`config.mk`:
```
export PLATFORM = asap7
export DESIGN_NAME = rle_rx_decoder_flat
export DESIGN_NICKNAME = d
export VERILOG_FILES = /design/src/rtl/rle_pkg.sv /design/src/rtl/rle_rx_decoder_if.sv /design/src/rtl/rle_byte_fifo.sv /design/src/rtl/rle_rx_decoder.sv /design/src/flat_wrapper.sv
export SDC_FILE = /design/constraint.sdc
export NUM_CORES = 1
export LEC_CHECK = 0
export ABC_AREA = 1
export BUFFER_PORTS_ARGS = -buffer_cell BUFx2_ASAP7_75t_R
export CELL_PAD_IN_SITES_DETAIL_PLACEMENT = 1
export CELL_PAD_IN_SITES_GLOBAL_PLACEMENT = 2
export CORE_ASPECT_RATIO = 1.2
export CORE_MARGIN = 2
export CORE_UTILIZATION = 48
export CORNER = BC
export CTS_BUF_LIST = BUFx4_ASAP7_75t_R BUFx8_ASAP7_75t_R
export DETAILED_ROUTE_END_ITERATION = 10
export GPL_ROUTABILITY_DRIVEN = 0
export PLACE_DENSITY = 0.89
export SETUP_SLACK_MARGIN = 5.0
export SKIP_LAST_GASP = 1
export SLEW_MARGIN = 10
export SYNTH_ARGS = -nofsm -noshare
export SYNTH_HDL_FRONTEND = slang
export SYNTH_SLANG_ARGS = --single-unit
```
`constraint.sdc`:
```
# times in ps, capacitances in fF
create_clock -name clock -period 410 [get_ports clock]
set_input_delay 102.5 -clock clock [delete_from_list [all_inputs] [get_ports clock]]
set_output_delay 102.5 -clock clock [all_outputs]
set_load 1 [all_outputs]
```
`src/rtl/rle_pkg.sv`:
```
// Shared constants and FSM state types for the RLE scan-line receiver.
package rle_pkg;

  localparam logic MARKING   = 1'b1;
  localparam logic START_BIT = 1'b0;
  localparam logic STOP_BIT  = 1'b1;
  localparam logic BIANCO    = 1'b0;
  localparam logic NERO      = 1'b1;

  localparam logic [7:0] EOL_BYTE  = 8'h00;
  localparam logic [7:0] BAD_BYTE  = 8'h01;
  localparam int FRAME_DATA_BITS   = 8;

  typedef enum logic [1:0] {
    R_WAIT,
    R_IDLE,
    R_DATA,
    R_STOP
  } rx_state_e;

  typedef enum logic [1:0] {
    O_IDLE,
    O_OFFER,
    O_ACK,
    O_REL
  } out_state_e;

endpackage

```
`src/rtl/rle_rx_decoder_if.sv`:
```
// Pixel handshake toward the sink: dav_ (active-low) / rfd.
interface rle_rx_decoder_if;
  logic colore;
  logic endline;
  logic dav_;
  logic rfd;

  modport master (
    output colore, endline, dav_,
    input  rfd
  );

  modport slave (
    input  colore, endline, dav_,
    output rfd
  );
endinterface

```
`src/rtl/rle_byte_fifo.sv`:
```
// Small byte FIFO; same-cycle push and pop allowed, also when full.
module rle_byte_fifo #(
  parameter int DEPTH = 4
) (
  input  logic       clock,
  input  logic       reset,
  input  logic       push,
  input  logic       pop,
  input  logic [7:0] din,
  output logic [7:0] dout,
  output logic       full,
  output logic       empty
);

  localparam int AW = $clog2(DEPTH);

  logic [7:0]    mem [DEPTH];
  logic [AW-1:0] wr_ptr;
  logic [AW-1:0] rd_ptr;
  logic [AW:0]   count;
  logic          wr_en;
  logic          rd_en;

  assign full  = (count == (AW+1)'(DEPTH));
  assign empty = (count == '0);
  assign dout  = mem[rd_ptr];
  assign rd_en = pop & ~empty;
  assign wr_en = push & (~full | rd_en);

  // storage array, not reset: only reachable through the pointers
  always_ff @(posedge clock) begin
    if (wr_en) mem[wr_ptr] <= din;
  end

  // pointer and occupancy bookkeeping
  always_ff @(posedge clock or posedge reset) begin
    if (reset) begin
      wr_ptr <= '0;
      rd_ptr <= '0;
      count  <= '0;
    end else begin
      if (wr_en) wr_ptr <= wr_ptr + 1'b1;
      if (rd_en) rd_ptr <= rd_ptr + 1'b1;
      unique case ({wr_en, rd_en})
        2'b10:   count <= count + 1'b1;
        2'b01:   count <= count - 1'b1;
        default: count <= count;
      endcase
    end
  end

endmodule

```
`src/rtl/rle_rx_decoder.sv`:
```
// Serial RLE scan-line receiver: deframes bytes, buffers them,
// and replays each run as pixels over the dav_/rfd handshake.
module rle_rx_decoder
  import rle_pkg::*;
#(
  parameter int DEPTH = 4
) (
  input  logic clock,
  input  logic reset,
  input  logic rxd,
  rle_rx_decoder_if.master px,
  output logic err_frame,
  output logic err_ovf,
  output logic err_code
);

  rx_state_e  rx_state;
  out_state_e out_state;
  logic [3:0] cnt;
  logic [7:0] sr;
  logic [6:0] rem;
  logic       dav_q;
  logic       colore_q;
  logic       endline_q;
  logic [7:0] fifo_dout;
  logic       fifo_full;
  logic       fifo_empty;
  logic       push_req;
  logic       pop;

  assign push_req = (rx_state == R_STOP) && (rxd == STOP_BIT);
  assign pop      = (out_state == O_IDLE) && !fifo_empty;

  assign px.dav_    = dav_q;
  assign px.colore  = colore_q;
  assign px.endline = endline_q;

  rle_byte_fifo #(.DEPTH(DEPTH)) u_fifo (
    .clock (clock),
    .reset (reset),
    .push  (push_req),
    .pop   (pop),
    .din   (sr),
    .dout  (fifo_dout),
    .full  (fifo_full),
    .empty (fifo_empty)
  );

  // receiver: resync on marking, then start/data/stop framing
  always_ff @(posedge clock or posedge reset) begin
    if (reset) begin
      rx_state  <= R_WAIT;
      cnt       <= '0;
      sr        <= '0;
      err_frame <= 1'b0;
    end else begin
      unique case (rx_state)
        R_WAIT: begin
          if (rxd == MARKING) rx_state <= R_IDLE;
        end
        R_IDLE: begin
          if (rxd == START_BIT) begin
            cnt      <= 4'(FRAME_DATA_BITS);
            rx_state <= R_DATA;
          end
        end
        R_DATA: begin
          sr  <= {rxd, sr[7:1]};
          cnt <= cnt - 4'd1;
          if (cnt == 4'd1) rx_state <= R_STOP;
        end
        R_STOP: begin
          if (rxd == STOP_BIT) begin
            rx_state <= R_IDLE;
          end else begin
            err_frame <= 1'b1;
            rx_state  <= R_WAIT;
          end
        end
        default: rx_state <= R_WAIT;
      endcase
    end
  end

  // overflow flag: a completed byte found no room in the FIFO
  always_ff @(posedge clock or posedge reset) begin
    if (reset) err_ovf <= 1'b0;
    else if (push_req && fifo_full && !pop) err_ovf <= 1'b1;
  end

  // output side: decode popped byte, then one handshake per pixel
  always_ff @(posedge clock or posedge reset) begin
    if (reset) begin
      out_state <= O_IDLE;
      dav_q     <= 1'b1;
      colore_q  <= BIANCO;
      endline_q <= 1'b0;
      rem       <= '0;
      err_code  <= 1'b0;
    end else begin
      unique case (out_state)
        O_IDLE: begin
          if (!fifo_empty) begin
            unique case (1'b1)
              (fifo_dout == EOL_BYTE): begin
                endline_q <= 1'b1;
                colore_q  <= BIANCO;
                rem       <= 7'd1;
                out_state <= O_OFFER;
              end
              (fifo_dout == BAD_BYTE): begin
                err_code <= 1'b1;
              end
              default: begin
                endline_q <= 1'b0;
                colore_q  <= fifo_dout[0];
                rem       <= fifo_dout[7:1];
                out_state <= O_OFFER;
              end
            endcase
          end
        end
        O_OFFER: begin
          if (px.rfd) begin
            dav_q     <= 1'b0;
            out_state <= O_ACK;
          end
        end
        O_ACK: begin
          if (!px.rfd) begin
            dav_q     <= 1'b1;
            rem       <= rem - 7'd1;
            out_state <= O_REL;
          end
        end
        O_REL: begin
          if (px.rfd) begin
            out_state <= (rem != '0) ? O_OFFER : O_IDLE;
          end
        end
        default: out_state <= O_IDLE;
      endcase
    end
  end

endmodule
```
`src/flat_wrapper.sv`:
```
// flat-port wrapper written by rule: the top's interface ports become plain ports
module rle_rx_decoder_flat import rle_pkg::*;
#(
  parameter int DEPTH = 4
)
  (clock, reset, rxd, err_frame, err_ovf, err_code, px_colore, px_endline, px_dav_, px_rfd);
  rle_rx_decoder_if px_i ();
  input  logic clock;
  input  logic reset;
  input  logic rxd;
  output logic err_frame;
  output logic err_ovf;
  output logic err_code;
  output wire logic [$bits(px_i.colore)-1:0] px_colore;
  output wire logic [$bits(px_i.endline)-1:0] px_endline;
  output wire logic [$bits(px_i.dav_)-1:0] px_dav_;
  input wire logic [$bits(px_i.rfd)-1:0] px_rfd;
  assign px_colore = px_i.colore;
  assign px_endline = px_i.endline;
  assign px_dav_ = px_i.dav_;
  assign px_i.rfd = px_rfd;
  rle_rx_decoder #(.DEPTH(DEPTH)) u_core (.clock(clock), .reset(reset), .rxd(rxd), .px(px_i), .err_frame(err_frame), .err_ovf(err_ovf), .err_code(err_code));
endmodule
```
[Word-level counts from Yosys, hierarchy flattened]
Memory sizes are Yosys's and may differ from the RTL's.
Index checks and enable logic that the tools add are counted.
Storage, ports and cells
  register bits after elaboration: 36
  bits in latches: 0
  memory bits (writable): 32
  bits in read-only memories: 0
  input port bits: 4
  output and inout bits: 6
  logic and storage cells: 96
  memories: 1
Memories
  u_core.u_fifo.mem: depth 4, width 8, rd ports 1, clocked after Yosys merged registers in 0, wr ports 1, RTL line rle_byte_fifo.sv:17  | logic [7:0] mem [DEPTH];
Cells by class
  $add $sub $neg: 6
  multipliers: 0
  div/mod/pow operators: 0
  order comparisons: 0
  equality and inequality tests: 19
  shift-type cells: 0
  muxes and demuxes: 26
  bitwise operators: 7
  reduce and logical (&&, ||, !) cells: 23
Operators by type and width (number)
  $pmux 7 s2: 2
  $mux 2: 8
  $pmux 2 s4: 2
  $mux 7: 2
  $ne 2x2->1 const B: 7
  $reduce_and 3->1: 4
  $eq 2x2->1 const B: 5
  $eq 8x1->1 const B: 1
  $logic_not 8->1: 1
  $pmux 4 s2: 1
  $reduce_bool 2->1: 4
  $reduce_bool 7->1: 1
  $sub 7x1->7 const B: 1
  $eq 2x1->1 const B: 3
  $mux 1: 6
  $pmux 1 s2: 3
  $pmux 3 s2: 1
  $reduce_and 5->1: 1
  $add 2x1->2 const B: 2
  $eq 4x1->1 const B: 1
  $logic_and 1x1->1: 4
  $logic_not 2->1: 2
  $mux 4: 1
  $not 1->1: 4
  11 further kinds: 14

[Logic depth before layout (Yosys ltp)]
Gate-level depths: netlist (run 1).
  depth after elaboration: 8
  gate-level depth with buffers: 13
  mapped depth without buffers: 10

[Cells and area by module]
From an unflattened synthesis (run 1), not the netlist that was laid out.
Second synthesis, totals
  cell total of the unflattened synthesis: 388
  area, all modules: 52.444 sq um
By module, submodules not included
  rle_byte_fifo: times used 1, cells an instance 195, area an instance 26.958 sq um, sequential area each 11.985 sq um
  rle_rx_decoder: times used 1, cells an instance 193, area an instance 25.486 sq um, sequential area each 10.993 sq um

[Least setup slack after synthesis (run 1)]
Ideal clock, no wire load.
  path type: in2reg
  start point: input rxd
  end point: memory u_core.u_fifo.mem[2][5]
  library setup time: 15.1 ps
  data arrival time: 219.0 ps
  data required time: 394.9 ps
  path slack: 176.0 ps
  cell stages on the path: 6
  buffers on the path: 1
  path through: AND2x2 -> AND3x1 -> NAND2x1 -> BUFx2 -> NAND2x1 -> OA21x2
On the way
  longest elaborated chain between the ends: 4
RTL lines
  start: declaration: RTL line flat_wrapper.sv:10  | input logic rxd;
  $logic_and 1x1->1: RTL line rle_rx_decoder.sv:31  | assign push_req = (rx_state == R_STOP) && (rxd == STOP_BIT);
  $and 1x1->1: RTL line rle_byte_fifo.sv:28  | assign wr_en = push & (~full | rd_en);
  $mux 1: RTL line rle_byte_fifo.sv:32  | if (wr_en) mem[wr_ptr] <= din;
  $mux 1 (not written as such): RTL line rle_byte_fifo.sv:32
  end: declaration: RTL line rle_byte_fifo.sv:17
No other way between the ends.

[Final worst setup path (run 1)]
  start point: register u_core.u_fifo.rd_ptr[1]
  end point: register u_core.rem[2]
On the way
  longest elaborated chain between the ends: 5
  elaborated cells between the ends (all ways): 8
  classes of those cells: eq/ne (2); mux (3); reduce/logical (2); memory (1)
RTL lines
  start: declaration: RTL line rle_byte_fifo.sv:19  | logic [AW-1:0] rd_ptr;
  start signal: assignment: RTL line rle_byte_fifo.sv:43  | if (rd_en) rd_ptr <= rd_ptr + 1'b1;
  $mem_v2 4x8 *
  $eq 8x1->1 or $logic_not 8->1 (tied branches): RTL line rle_rx_decoder.sv:111, rle_rx_decoder.sv:105
  $pmux 7 s2: RTL line rle_rx_decoder.sv:104  | unique case (1'b1)
  $mux 7: RTL line rle_rx_decoder.sv:103  | if (!fifo_empty) begin
  $pmux 7 s2: RTL line rle_rx_decoder.sv:101  | unique case (out_state)
  end signal: assignment: RTL line rle_rx_decoder.sv:117  | rem <= fifo_dout[7:1];
  end signal: assignment: RTL line rle_rx_decoder.sv:132  | rem <= rem - 7'd1;
  end: declaration: RTL line rle_rx_decoder.sv:21  | logic [6:0] rem;
Mark *: on every way between the ends. The rest lies on a longest branch, timed or not. The select of a mux whose other input is x is not followed.
A chain may end at the register's enable or synchronous reset.

==> flow_metrics.py, run 1 <==
metrics = {
    "placed_design": {
        "post-dp-hpwl_um": 702,
        "post_dp_cell_area_um2": 60.6,
        "port_buffers": 9,
    },
    "cts": {
        "clockBufferDepth": 2,
        "post_cts.resized_instances": 0,
        "ctsRootBufferMaster": "BUFx4",
        "cts_inserted_buffers": 9,
        "hold_buffers": 0,
        "clock_sinks": 68,
        "clkLatencyLatePin_ps": 46,
        "cts_setup_buffers": 0,
        "clkSlewWorstSetupHoldPaths_ps": 16,
        "clock_tree_from_tritoncts": "done",
        "cts_htree_levels": 3,
    },
    "logic_synthesis": {
        "synth_top_cells_by_area": "DFFASRHQNx1 24%, DFFHQNx1 16%, NOR2x1 8.4%",
        "synthesis.area_um2": 57.1,
        "cell_type_with_the_highest_aggregate_area_in_the_netlist": "DFFASRHQNx1",
        "syn-mean-instance-area_um2": 0.144,
        "yosys_warnings": 1,
        "yosys_cell_types": 30,
        "synth_sequential_area_ratio_pct": 40.2,
        "synth_top_area_share_pct": 23.9,
        "syn-instance-count": 398,
        "postSynthRegisterBits": 68,
    },
    "sta": {
        "timing.fmax_mhz": 3500,
        "hold_violations": 0,
        "rsz_0062_raised_after_global_routing": "false",
        "min_period_over_period_pct": 69.6,
        "slew_at_the_pin_with_the_worst_max_slew_slack_ps": 147,
        "max-slew-margin-rel_pct": 54.1,
        "slew_viol_final": 0,
        "final.setup_skew_ps": 3.26,
        "setup_tns_ps": 0,
        "setup-violations-final": 0,
        "tmin_final_ps": 286,
        "fin_worst_hold_slack_ps": 46.4,
    },
    "layout": {
        "stdcell_area_um2": 62.2,
        "final_cell_mix": "55 x NOR2x1, 41 x INVx1, 40 x NAND2x1",
        "layout.cells.most_common": "NOR2x1",
        "area_delta_synth_final_pct": 8.78,
        "drive_gt1_share_pct": 28.5,
        "antennaDiodeCount": 0,
        "post-route-util_pct": 54.2,
        "final.fill_count": 773,
        "nNetsFinal": 449,
    },
    "power_and_ir_drop": {
        "leakage_uw": 0.0336,
        "internal-power_uw": 915,
        "clock_power_share_pct": 10.3,
        "seq_power_share_pct": 34.1,
        "p_switching_uw": 723,
        "power_per_cell_area_nw_per_um2": 26300,
        "vdd_drop_max_v": 0.00852,
        "comb_power_share_pct": 55.7,
        "power_uw": 1640,
        "power_switching_share_pct": 44.1,
    },
    "critical_path": {
        "crit_path_start_kind": "flop",
        "critPathCaptureType": "flop",
        "worst_path_most_repeated_cell": "NOR2x1",
        "critPathTopFamily": "simple AND/OR/NAND/NOR gates",
        "critPathRequiredTime_ps": 442,
        "buf_inv_on_cp": 2,
        "crit_path_max_fanout": 15,
        "data_arrival_time_at_the_worst_slack_endpoint_ps": 318,
        "timing.setup.critical_path_class": "flop to flop",
        "crit_chain": "BUFx3, OAI21x1, NOR2x1, NOR2x1, NOR2x1, NAND2x2, NOR2x2, AOI21x1, BUFx12, NAND3x2, NAND2x2",
        "critical_path.slowest_cell": "DFFASRHQNx1",
        "critical-path-max-stage-delay_ps": 68,
    },
    "flow_run": {
        "maxCapViolations": 0,
    },
    "floorplanning": {
        "initial_core_util_pct": 49.8,
        "ioPinCount": 10,
        "die_h_um": 16.0,
        "die_width_um": 14.0,
        "placement_rows": 43,
        "fp.dieArea_um2": 223,
        "area_of_the_core_region_um2": 115,
    },
    "detailed_routing": {
        "initialDrtViolationCount": 66,
        "detailedRoute.firstPassIterationCount": 2,
        "via_per_inst": 6.17,
        "drc": 0,
        "antenna_violating_nets_post_route": 0,
        "post_drt_wl_per_cell_um": 1.70,
        "detailroute.via_count": 3300,
        "routed_wl_um": 908,
    },
    "global_routing": {
        "grt_pass1_wl_mm": 1.58,
        "largest_net_degree_at_the_start_of_global_routing": 24,
        "overflow": 0,
        "via_count_of_the_first_global_routing_pass": 3292,
        "grt.total_usage_pct": 5.41,
    },
    "status": {
        "status": "completed",
    },
    "worst_hold_path": {
        "worstHoldPathType": "flop to flop",
    },
}
sequential cells by signal, summed over array words and instances, names as in the netlist:
name	cells
u_core.rem	7
u_core.u_fifo.rd_ptr	2
u_core.err_code	1
u_core.u_fifo.wr_ptr	2
u_core.px.endline	1
u_core.out_state	2
u_core.px.dav_	1
u_core.px.colore	1
u_core.sr	8
u_core.err_frame	1
u_core.err_ovf	1
u_core.rx_state	2
u_core.u_fifo.count	3
u_core.u_fifo.mem	32
u_core.cnt	4
stage by stage:
| stage | std cells | setup WS (ps) |
|---|---|---|
| 2_1_floorplan | 433 | 176 |
| 3_3_place_gp | 519 | 115 |
| 3_5_place_dp | 520 | 129 |
| 4_1_cts | 535 | 125 |
| 5_1_grt | 535 | 114 |
| 6_report | 535 | 124 |
layout make-up:
class,instances,area [um^2],area share [%]
clock buffer,13,1.40,2.25
tap,86,2.51,4.03
multi-input combinational,274,30.4,48.8
inverter,43,2.04,3.28
tie,36,1.57,2.53
timing repair buffer,13,1.15,1.85
sequential,68,23.0,37.0
clock inverter,2,0.146,0.235
power by group through the flow:
stage | clock, uW | sequential [uW] | combinational, uW
6_report | 168 | 558 | 912
5_1_grt | 179 | 565 | 961
4_1_cts | 171 | 559 | 920
3_5_place_dp | 0 | 567 | 917
3_3_place_gp | 0 | 565 | 902
2_1_floorplan | 0 | 550 | 883
cells by family (layout without fill, tap and decap cells):
group,Yosys count,after routing,share of synthesized area [%]
AOI/OAI and AO/OA,100,100,18.4
xor gates and xnor gates,10,10,2.81
buffers and inverters,55,71,6.58
DFF,68,68,40.2
other,1,36,0.0766
and+or+nand+nor,164,164,31.9
tightest hold or removal path: cells and delay by family, from the launching register on:
kind	cells	cell delay, ps
buffers and inverters	1	7
DFF	1	39
AOI/OAI and AO/OA	1	13
final timing paths:
kind	cells past startpoint	from	slack (ps)	to
max in group asynchronous	3	reset	249	u_core.rem[6]
setup / recovery	11	u_core.u_fifo.rd_ptr[1]	124	u_core.rem[2]
hold / removal	2	u_core.err_frame	46	u_core.err_frame
hold reg to reg	2	u_core.err_frame	46	u_core.err_frame
setup reg to reg	11	u_core.u_fifo.rd_ptr[1]	124	u_core.rem[2]
min in group asynchronous	2	reset	92	u_core.rx_state[0]
per-layer routing:
metal	global-route usage, %	up-vias	wire, um
M4	1.49	19	27
M3	11.7	66	488
M2	11.6	1894	374
M5	1.34	0	17
M1	-	1321	-
M7	0	-	0
M6	0	0	0
cell usage after synthesis, drive strengths merged:
cell type,instances
NOR2,82
NAND2,52
INV,43
DFFASRHQN,36
AO21,33
DFFHQN,32
OA21,31
OAI21,27
BUF,12
AND2,10
XOR2,10
NAND3,8
AND3,7
OAI22,5
AOI21,3
OR3,2
AND4,1
AND5,1
AO31,1
OR4,1
TIEHI,1
No activity file was read; power rests on OpenSTA's default activity.
==> inputs of run 2 (changes only) <==
Settings changed: ABC_AREA 1 to 0, CORE_UTILIZATION 48 to 44, PLACE_DENSITY 0.89 to 0.84.
Clock period 410 ps to 279 ps, I/O delays scaled along.
==> flow_metrics.py, run 2 <==
metrics = {
    "status": {
        "status": "completed",
    },
    "placed_design": {
        "post-dp-hpwl_um": 679,
        "place_ws_ps": 13.5,
        "port_buffers": 9,
        "dpl.cell_count": 476,
    },
    "power_and_ir_drop": {
        "power_uw": 1820,
        "power_per_cell_area_nw_per_um2": 32800,
        "vdd_drop_max_v": 0.00783,
        "leakage_uw": 0.0297,
    },
    "critical_path": {
        "critPathCaptureType": "flop",
        "critPathRequiredTime_ps": 311,
        "crit_path_start_kind": "flop",
        "crit_chain": "BUFx6f, NAND2x1, OA211x2, OR4x1, OR5x1, AO21x2, BUFx6f, OAI21x1, AO32x1",
        "data_arrival_time_at_the_worst_slack_endpoint_ps": 302,
        "worst_path_most_repeated_cell": "BUFx6f",
        "critical-path-max-stage-delay_ps": 43,
        "critical_path.slowest_cell": "DFFASRHQNx1",
        "crit_path_max_fanout": 33,
        "timing.setup.critical_path_class": "flop to flop",
        "setup.reg_to_reg.worst_slack_ps": 10,
    },
    "layout": {
        "register_name_with_the_most_flops": "u_core.u_fifo.mem",
        "final_cell_mix": "45 x INVx1, 42 x NAND2x1, 36 x DFFASRHQNx1, 36 x TIEHIx1, 32 x DFFHQNx1",
        "antennaDiodeCount": 0,
        "area_delta_synth_final_pct": 12.8,
        "layout.cells.most_common": "INVx1",
        "cell_count_final_fillers_out": 495,
        "number_of_flip_flops_in_the_largest_register": 32,
        "nNetsFinal": 410,
        "drive_gt1_share_pct": 25.8,
        "biggestRegsByFlops": "u_core.u_fifo.mem x32, u_core.sr x8, u_core.rem x7",
    },
    "cts": {
        "post_cts.resized_instances": 0,
        "hold_buffers": 0,
        "cts_inserted_buffers": 9,
        "clkLatencyLatePin_ps": 46,
        "ctsRootBufferMaster": "BUFx4",
        "clock_tree_from_tritoncts": "done",
        "clock_sinks": 68,
        "clkSlewWorstSetupHoldPaths_ps": 17,
        "clockBufferDepth": 2,
        "cts_htree_levels": 3,
    },
    "sta": {
        "slew_at_the_pin_with_the_worst_max_slew_slack_ps": 113,
        "final.setup_skew_ps": 3.21,
        "postLayoutSetupSlackWorst_ps": 9.69,
        "slew_viol_final": 0,
        "setup_tns_ps": 0,
        "max-slew-margin-rel_pct": 64.8,
        "timing.fmax_mhz": 3710,
        "min_period_over_period_pct": 96.5,
        "setup-violations-final": 0,
        "tmin_final_ps": 269,
        "hold_violations": 0,
        "rsz_0062_raised_after_global_routing": "false",
    },
    "logic_synthesis": {
        "yosys.cell_count.top_type": "INVx1",
        "cell_type_with_the_highest_aggregate_area_in_the_netlist": "DFFASRHQNx1",
        "yosys_warnings": 1,
        "dominantRegCellSynth": "DFFASRHQNx1",
        "synth_top_cells_by_area": "DFFASRHQNx1 28%, DFFHQNx1 19%, NAND2x1 7.5%",
        "synthesis.area_um2": 49.2,
        "ys_top_cells_by_count": "45 x INVx1, 42 x NAND2x1, 36 x DFFASRHQNx1",
        "syn-mean-instance-area_um2": 0.139,
        "yosys_cell_types": 30,
        "synth_top_area_share_pct": 27.7,
        "synth_sequential_area_ratio_pct": 46.7,
        "postSynthRegisterBits": 68,
        "ys_async_sr_fraction_pct": 52.9,
        "syn-instance-count": 353,
    },
    "global_routing": {
        "grt-busiest-layer": "M3",
        "groute.layer.m3.usage_pct": 11.1,
        "grt_use_m2_pct": 10.8,
        "grt.total_usage_pct": 5.16,
        "largest_net_degree_at_the_start_of_global_routing": 34,
        "via_count_of_the_first_global_routing_pass": 3009,
        "overflow": 0,
        "grt_pass1_wl_mm": 1.43,
        "globalRoutem4Util_pct": 1.32,
    },
    "detailed_routing": {
        "detailedRoute.firstPassIterationCount": 3,
        "detailroute.via_count": 3124,
        "m4_wirelength_um": 29,
        "detailroute.wirelength.m3_um": 478,
        "drc": 0,
        "post_drt_wl_per_cell_um": 1.76,
        "initialDrtViolationCount": 44,
        "routed_wl_um": 873,
        "via_per_inst": 6.31,
        "antenna_violating_nets_post_route": 0,
        "m2Wirelength_um": 348,
    },
    "floorplanning": {
        "ioPinCount": 10,
        "initial_core_util_pct": 45.4,
        "die_h_um": 15.6,
        "area_of_the_core_region_um2": 108,
        "die_width_um": 13.7,
        "fp.dieArea_um2": 213,
        "placement_rows": 42,
    },
    "worst_hold_path": {
        "worstHoldPathType": "flop to flop",
    },
    "flow_run": {
        "maxCapViolations": 0,
    },
}
## run 2: cell types whose count changed in the layout (fill, tap and decap cells not counted), moves of 6 or more
cell and delta:
NOR2x1 -45, AOI21x1 +27, NOR2x2 -27, AO21x1 -23
AND3x1 +20, OA211x2 +20, OAI21x1 -19, NAND2x2 -12
OA21x2 -10, OR3x1 +10, XOR2x2 -8, NAND3x2 -7
AND2x2 +6, BUFx3 +6
## run 2: layout make-up
class	count	area (um^2)
Timing Repair Buffer	21	1.88
Clock inverter	1	0.0583
Fill cell	731	52.9
Clock buffer	15	1.75
Multi-Input combinational cell	225	22.8
Sequential cell	68	23.0
Tap cell	84	2.45
Tie cell	36	1.57
Inverter	45	1.97
## run 2: report_power, final
| part | internal, uW | switching (uW) | total [uW] | leakage [uW] |
|---|---|---|---|---|
| Sequential | 624 | 156 | 779 | 0.00869 |
| Clock | 151 | 125 | 276 | 0.00140 |
| Combinational | 384 | 382 | 766 | 0.0196 |
## run 2: per-layer routing
metal  vias to the layer above  share of wire (%)
M3                          64                 55
M1                        1262                  -
M2                        1784                 40
M5                           0                1.8
M4                          14                3.3
M6                           0                  0
M7                           -                  0
## run 2: timing repair
action | in CTS | in global routing
setup buffers | 0 | 3
hold endpoints to repair | 0 | 0
setup endpoints to repair | 0 | 3
## run 2: worst paths after layout
path	startpoint	endpoint	cells after the start
max in group asynchronous	reset	u_core.u_fifo.wr_ptr[1]	3
max	u_core.u_fifo.rd_ptr[1]	u_core.rem[1]	9
min	u_core.u_fifo.mem[3][5]	u_core.u_fifo.mem[3][5]	1
min reg2reg	u_core.u_fifo.mem[3][5]	u_core.u_fifo.mem[3][5]	1
max reg2reg	u_core.u_fifo.rd_ptr[1]	u_core.rem[1]	9
min in group asynchronous	reset	u_core.u_fifo.rd_ptr[1]	2
## run 2: logic make-up (layout without fill, tap and decap cells)
family | count (synthesis) | after routing | synth area share, %
XOR/XNOR | 7 | 7 | 2.28
buffers and inverters | 59 | 82 | 6.79
AND/OR/NAND/NOR | 119 | 119 | 21.5
other | 1 | 36 | 0.0889
AO/OA/AOI/OAI | 99 | 99 | 22.7
flip-flops | 68 | 68 | 46.7
## run 2: worst max-delay path, delay by kind of cell (launching register included)
kind | cells | cell delay (ps)
flip-flops | 1 | 43
AO/OA/AOI/OAI | 4 | 84
AND/OR/NAND/NOR | 3 | 78
buffers and inverters | 2 | 41
## run 2: per-stage QoR
step                hold WS [ps]  util, %  area (um^2)
detailed placement          36.4     49.2         53.4
finish                      36.2     51.2         55.5
global placement            36.0     49.2         53.4
CTS                         36.7     50.9         55.2
global route                37.7     51.2         55.5
floorplan                   35.2        -         50.7
==> inputs of run 3 (changes only) <==
Settings changed: ABC_AREA 0 to default, RECOVER_POWER from default to 100.
==> flow_metrics.py, run 3 (synthesized netlist as in run 2, its figures left out) <==
metrics = {
    "cts": {
        "cts_htree_levels": 3,
        "clockBufferDepth": 2,
        "clock_sinks": 68,
        "cts_inserted_buffers": 9,
        "clkSlewWorstSetupHoldPaths_ps": 17,
        "ctsRootBufferMaster": "BUFx4",
        "clkLatencyLatePin_ps": 46,
        "clock_tree_from_tritoncts": "done",
    },
    "global_routing": {
        "groute.layer.m3.usage_pct": 11.1,
        "via_count_of_the_first_global_routing_pass": 3009,
        "grt_use_m2_pct": 10.8,
        "globalRoutem4Util_pct": 1.32,
        "largest_net_degree_at_the_start_of_global_routing": 34,
        "grt-busiest-layer": "M3",
        "grt_pass1_wl_mm": 1.43,
        "grt.total_usage_pct": 5.16,
        "overflow": 0,
    },
    "sta": {
        "setup-violations-final": 0,
        "hold_violations": 0,
        "max-slew-margin-rel_pct": 66.1,
        "postLayoutSetupSlackWorst_ps": 9.69,
        "final.setup_skew_ps": 3.21,
        "setup_tns_ps": 0,
        "min_period_over_period_pct": 96.5,
        "slew_at_the_pin_with_the_worst_max_slew_slack_ps": 108,
        "slew_viol_final": 0,
        "tmin_final_ps": 269,
        "timing.fmax_mhz": 3710,
        "rsz_0062_raised_after_global_routing": "false",
    },
    "flow_run": {
        "maxCapViolations": 0,
    },
    "detailed_routing": {
        "via_per_inst": 6.31,
        "drc": 0,
        "post_drt_wl_per_cell_um": 1.76,
        "detailedRoute.firstPassIterationCount": 3,
        "antenna_violating_nets_post_route": 0,
        "initialDrtViolationCount": 44,
        "detailroute.wirelength.m3_um": 478,
        "m4_wirelength_um": 29,
        "detailroute.via_count": 3123,
        "routed_wl_um": 873,
        "m2Wirelength_um": 348,
    },
    "layout": {
        "antennaDiodeCount": 0,
        "final.fill_count": 733,
        "drive_gt1_share_pct": 25.8,
        "number_of_flip_flops_in_the_largest_register": 32,
        "area_delta_synth_final_pct": 12.6,
        "biggestRegsByFlops": "u_core.u_fifo.mem x32, u_core.sr x8, u_core.rem x7",
        "final_cell_mix": "45 x INVx1, 42 x NAND2x1, 36 x DFFASRHQNx1, 36 x TIEHIx1, 32 x DFFHQNx1",
        "nNetsFinal": 410,
        "layout.cells.most_common": "INVx1",
        "register_name_with_the_most_flops": "u_core.u_fifo.mem",
        "post-route-util_pct": 51.1,
    },
    "status": {
        "status": "completed",
    },
    "critical_path": {
        "data_arrival_time_at_the_worst_slack_endpoint_ps": 302,
        "critPathRequiredTime_ps": 311,
        "crit_path_start_kind": "flop",
        "critical_path.slowest_cell": "DFFASRHQNx1",
        "timing.setup.critical_path_class": "flop to flop",
        "critPathCaptureType": "flop",
        "critical-path-max-stage-delay_ps": 43,
        "worst_path_most_repeated_cell": "BUFx6f",
        "crit_chain": "BUFx6f, NAND2x1, OA211x2, OR4x1, OR5x1, AO21x2, BUFx6f, OAI21x1, AO32x1",
        "crit_path_max_fanout": 33,
    },
    "floorplanning": {
        "initial_core_util_pct": 45.4,
        "ioPinCount": 10,
        "area_of_the_core_region_um2": 108,
        "placement_rows": 42,
        "die_width_um": 13.7,
        "fp.dieArea_um2": 213,
        "die_h_um": 15.6,
    },
    "power_and_ir_drop": {
        "power_per_cell_area_nw_per_um2": 32900,
        "vdd_drop_max_v": 0.00783,
        "leakage_uw": 0.0295,
    },
    "placed_design": {
        "port_buffers": 9,
        "post-dp-hpwl_um": 679,
        "place_ws_ps": 13.5,
    },
    "worst_hold_path": {
        "worstHoldPathType": "flop to flop",
    },
}
run 3: cell count changes in the layout (fill, tap and decap cells not counted):
cell | before | now
BUFx2 | 9 | 13
BUFx3 | 9 | 6
BUFx6f | 3 | 2
run 3: what timing repair did:
item	in CTS	in global routing
hold buffers	0	0
gates resized for setup	0	0
endpoints found under the setup margin	0	3
setup buffers	0	3
run 3: layout make-up:
cell class	count	area, um^2	share of cell area (%)
timing repair buffer	21	1.76	3.19
sequential	68	23.0	41.5
clock inverter	1	0.0583	0.105
multi-input combinational	225	22.8	41.2
tap	84	2.45	4.42
inverter	45	1.97	3.55
clock buffer	15	1.75	3.16
tie	36	1.57	2.84
run 3: where the power goes:
part / internal (uW) / leakage [uW] / switching [uW]
registers: 624 / 0.00869 / 156
logic: 382 / 0.0194 / 382
clock network: 151 / 0.00140 / 125
run 3: path summary, 6_finish.rpt:
| kind | start | endpoint | slack (ps) | cells past startpoint |
|---|---|---|---|---|
| max in group asynchronous | reset | u_core.u_fifo.wr_ptr[1] | 155 | 3 |
| max reg2reg | u_core.u_fifo.rd_ptr[1] | u_core.rem[1] | 10 | 9 |
| min reg2reg | u_core.u_fifo.mem[3][5] | u_core.u_fifo.mem[3][5] | 36 | 1 |
| max | u_core.u_fifo.rd_ptr[1] | u_core.rem[1] | 10 | 9 |
| min in group asynchronous | reset | u_core.u_fifo.rd_ptr[1] | 46 | 2 |
| min | u_core.u_fifo.mem[3][5] | u_core.u_fifo.mem[3][5] | 36 | 1 |
run 3: per-layer routing:
| layer | vias to the layer above | part of all wire (%) |
|---|---|---|
| M1 | 1262 | - |
| M2 | 1783 | 40 |
| M3 | 64 | 55 |
| M4 | 14 | 3.3 |
| M5 | 0 | 1.8 |
| M6 | 0 | 0 |
| M7 | - | 0 |
run 3: worst max-delay path: cells and delay by family (launching register included):
family	cells	cell delay (ps)
AOI/OAI and AO/OA	4	84
DFF	1	43
and+or+nand+nor	3	78
buffers and inverters	2	41
run 3: metrics by stage:
step                area (um^2)  total power (uW)  cells  hold WS [ps]
finish                     55.4              1820    495          36.2
global route               55.4              1890    495          37.7
CTS                        55.2              1810    492          36.7
detailed placement         53.4              1540    476          36.4
global placement           53.4              1530    476          36.0
floorplan                  50.7              1480    388          35.2
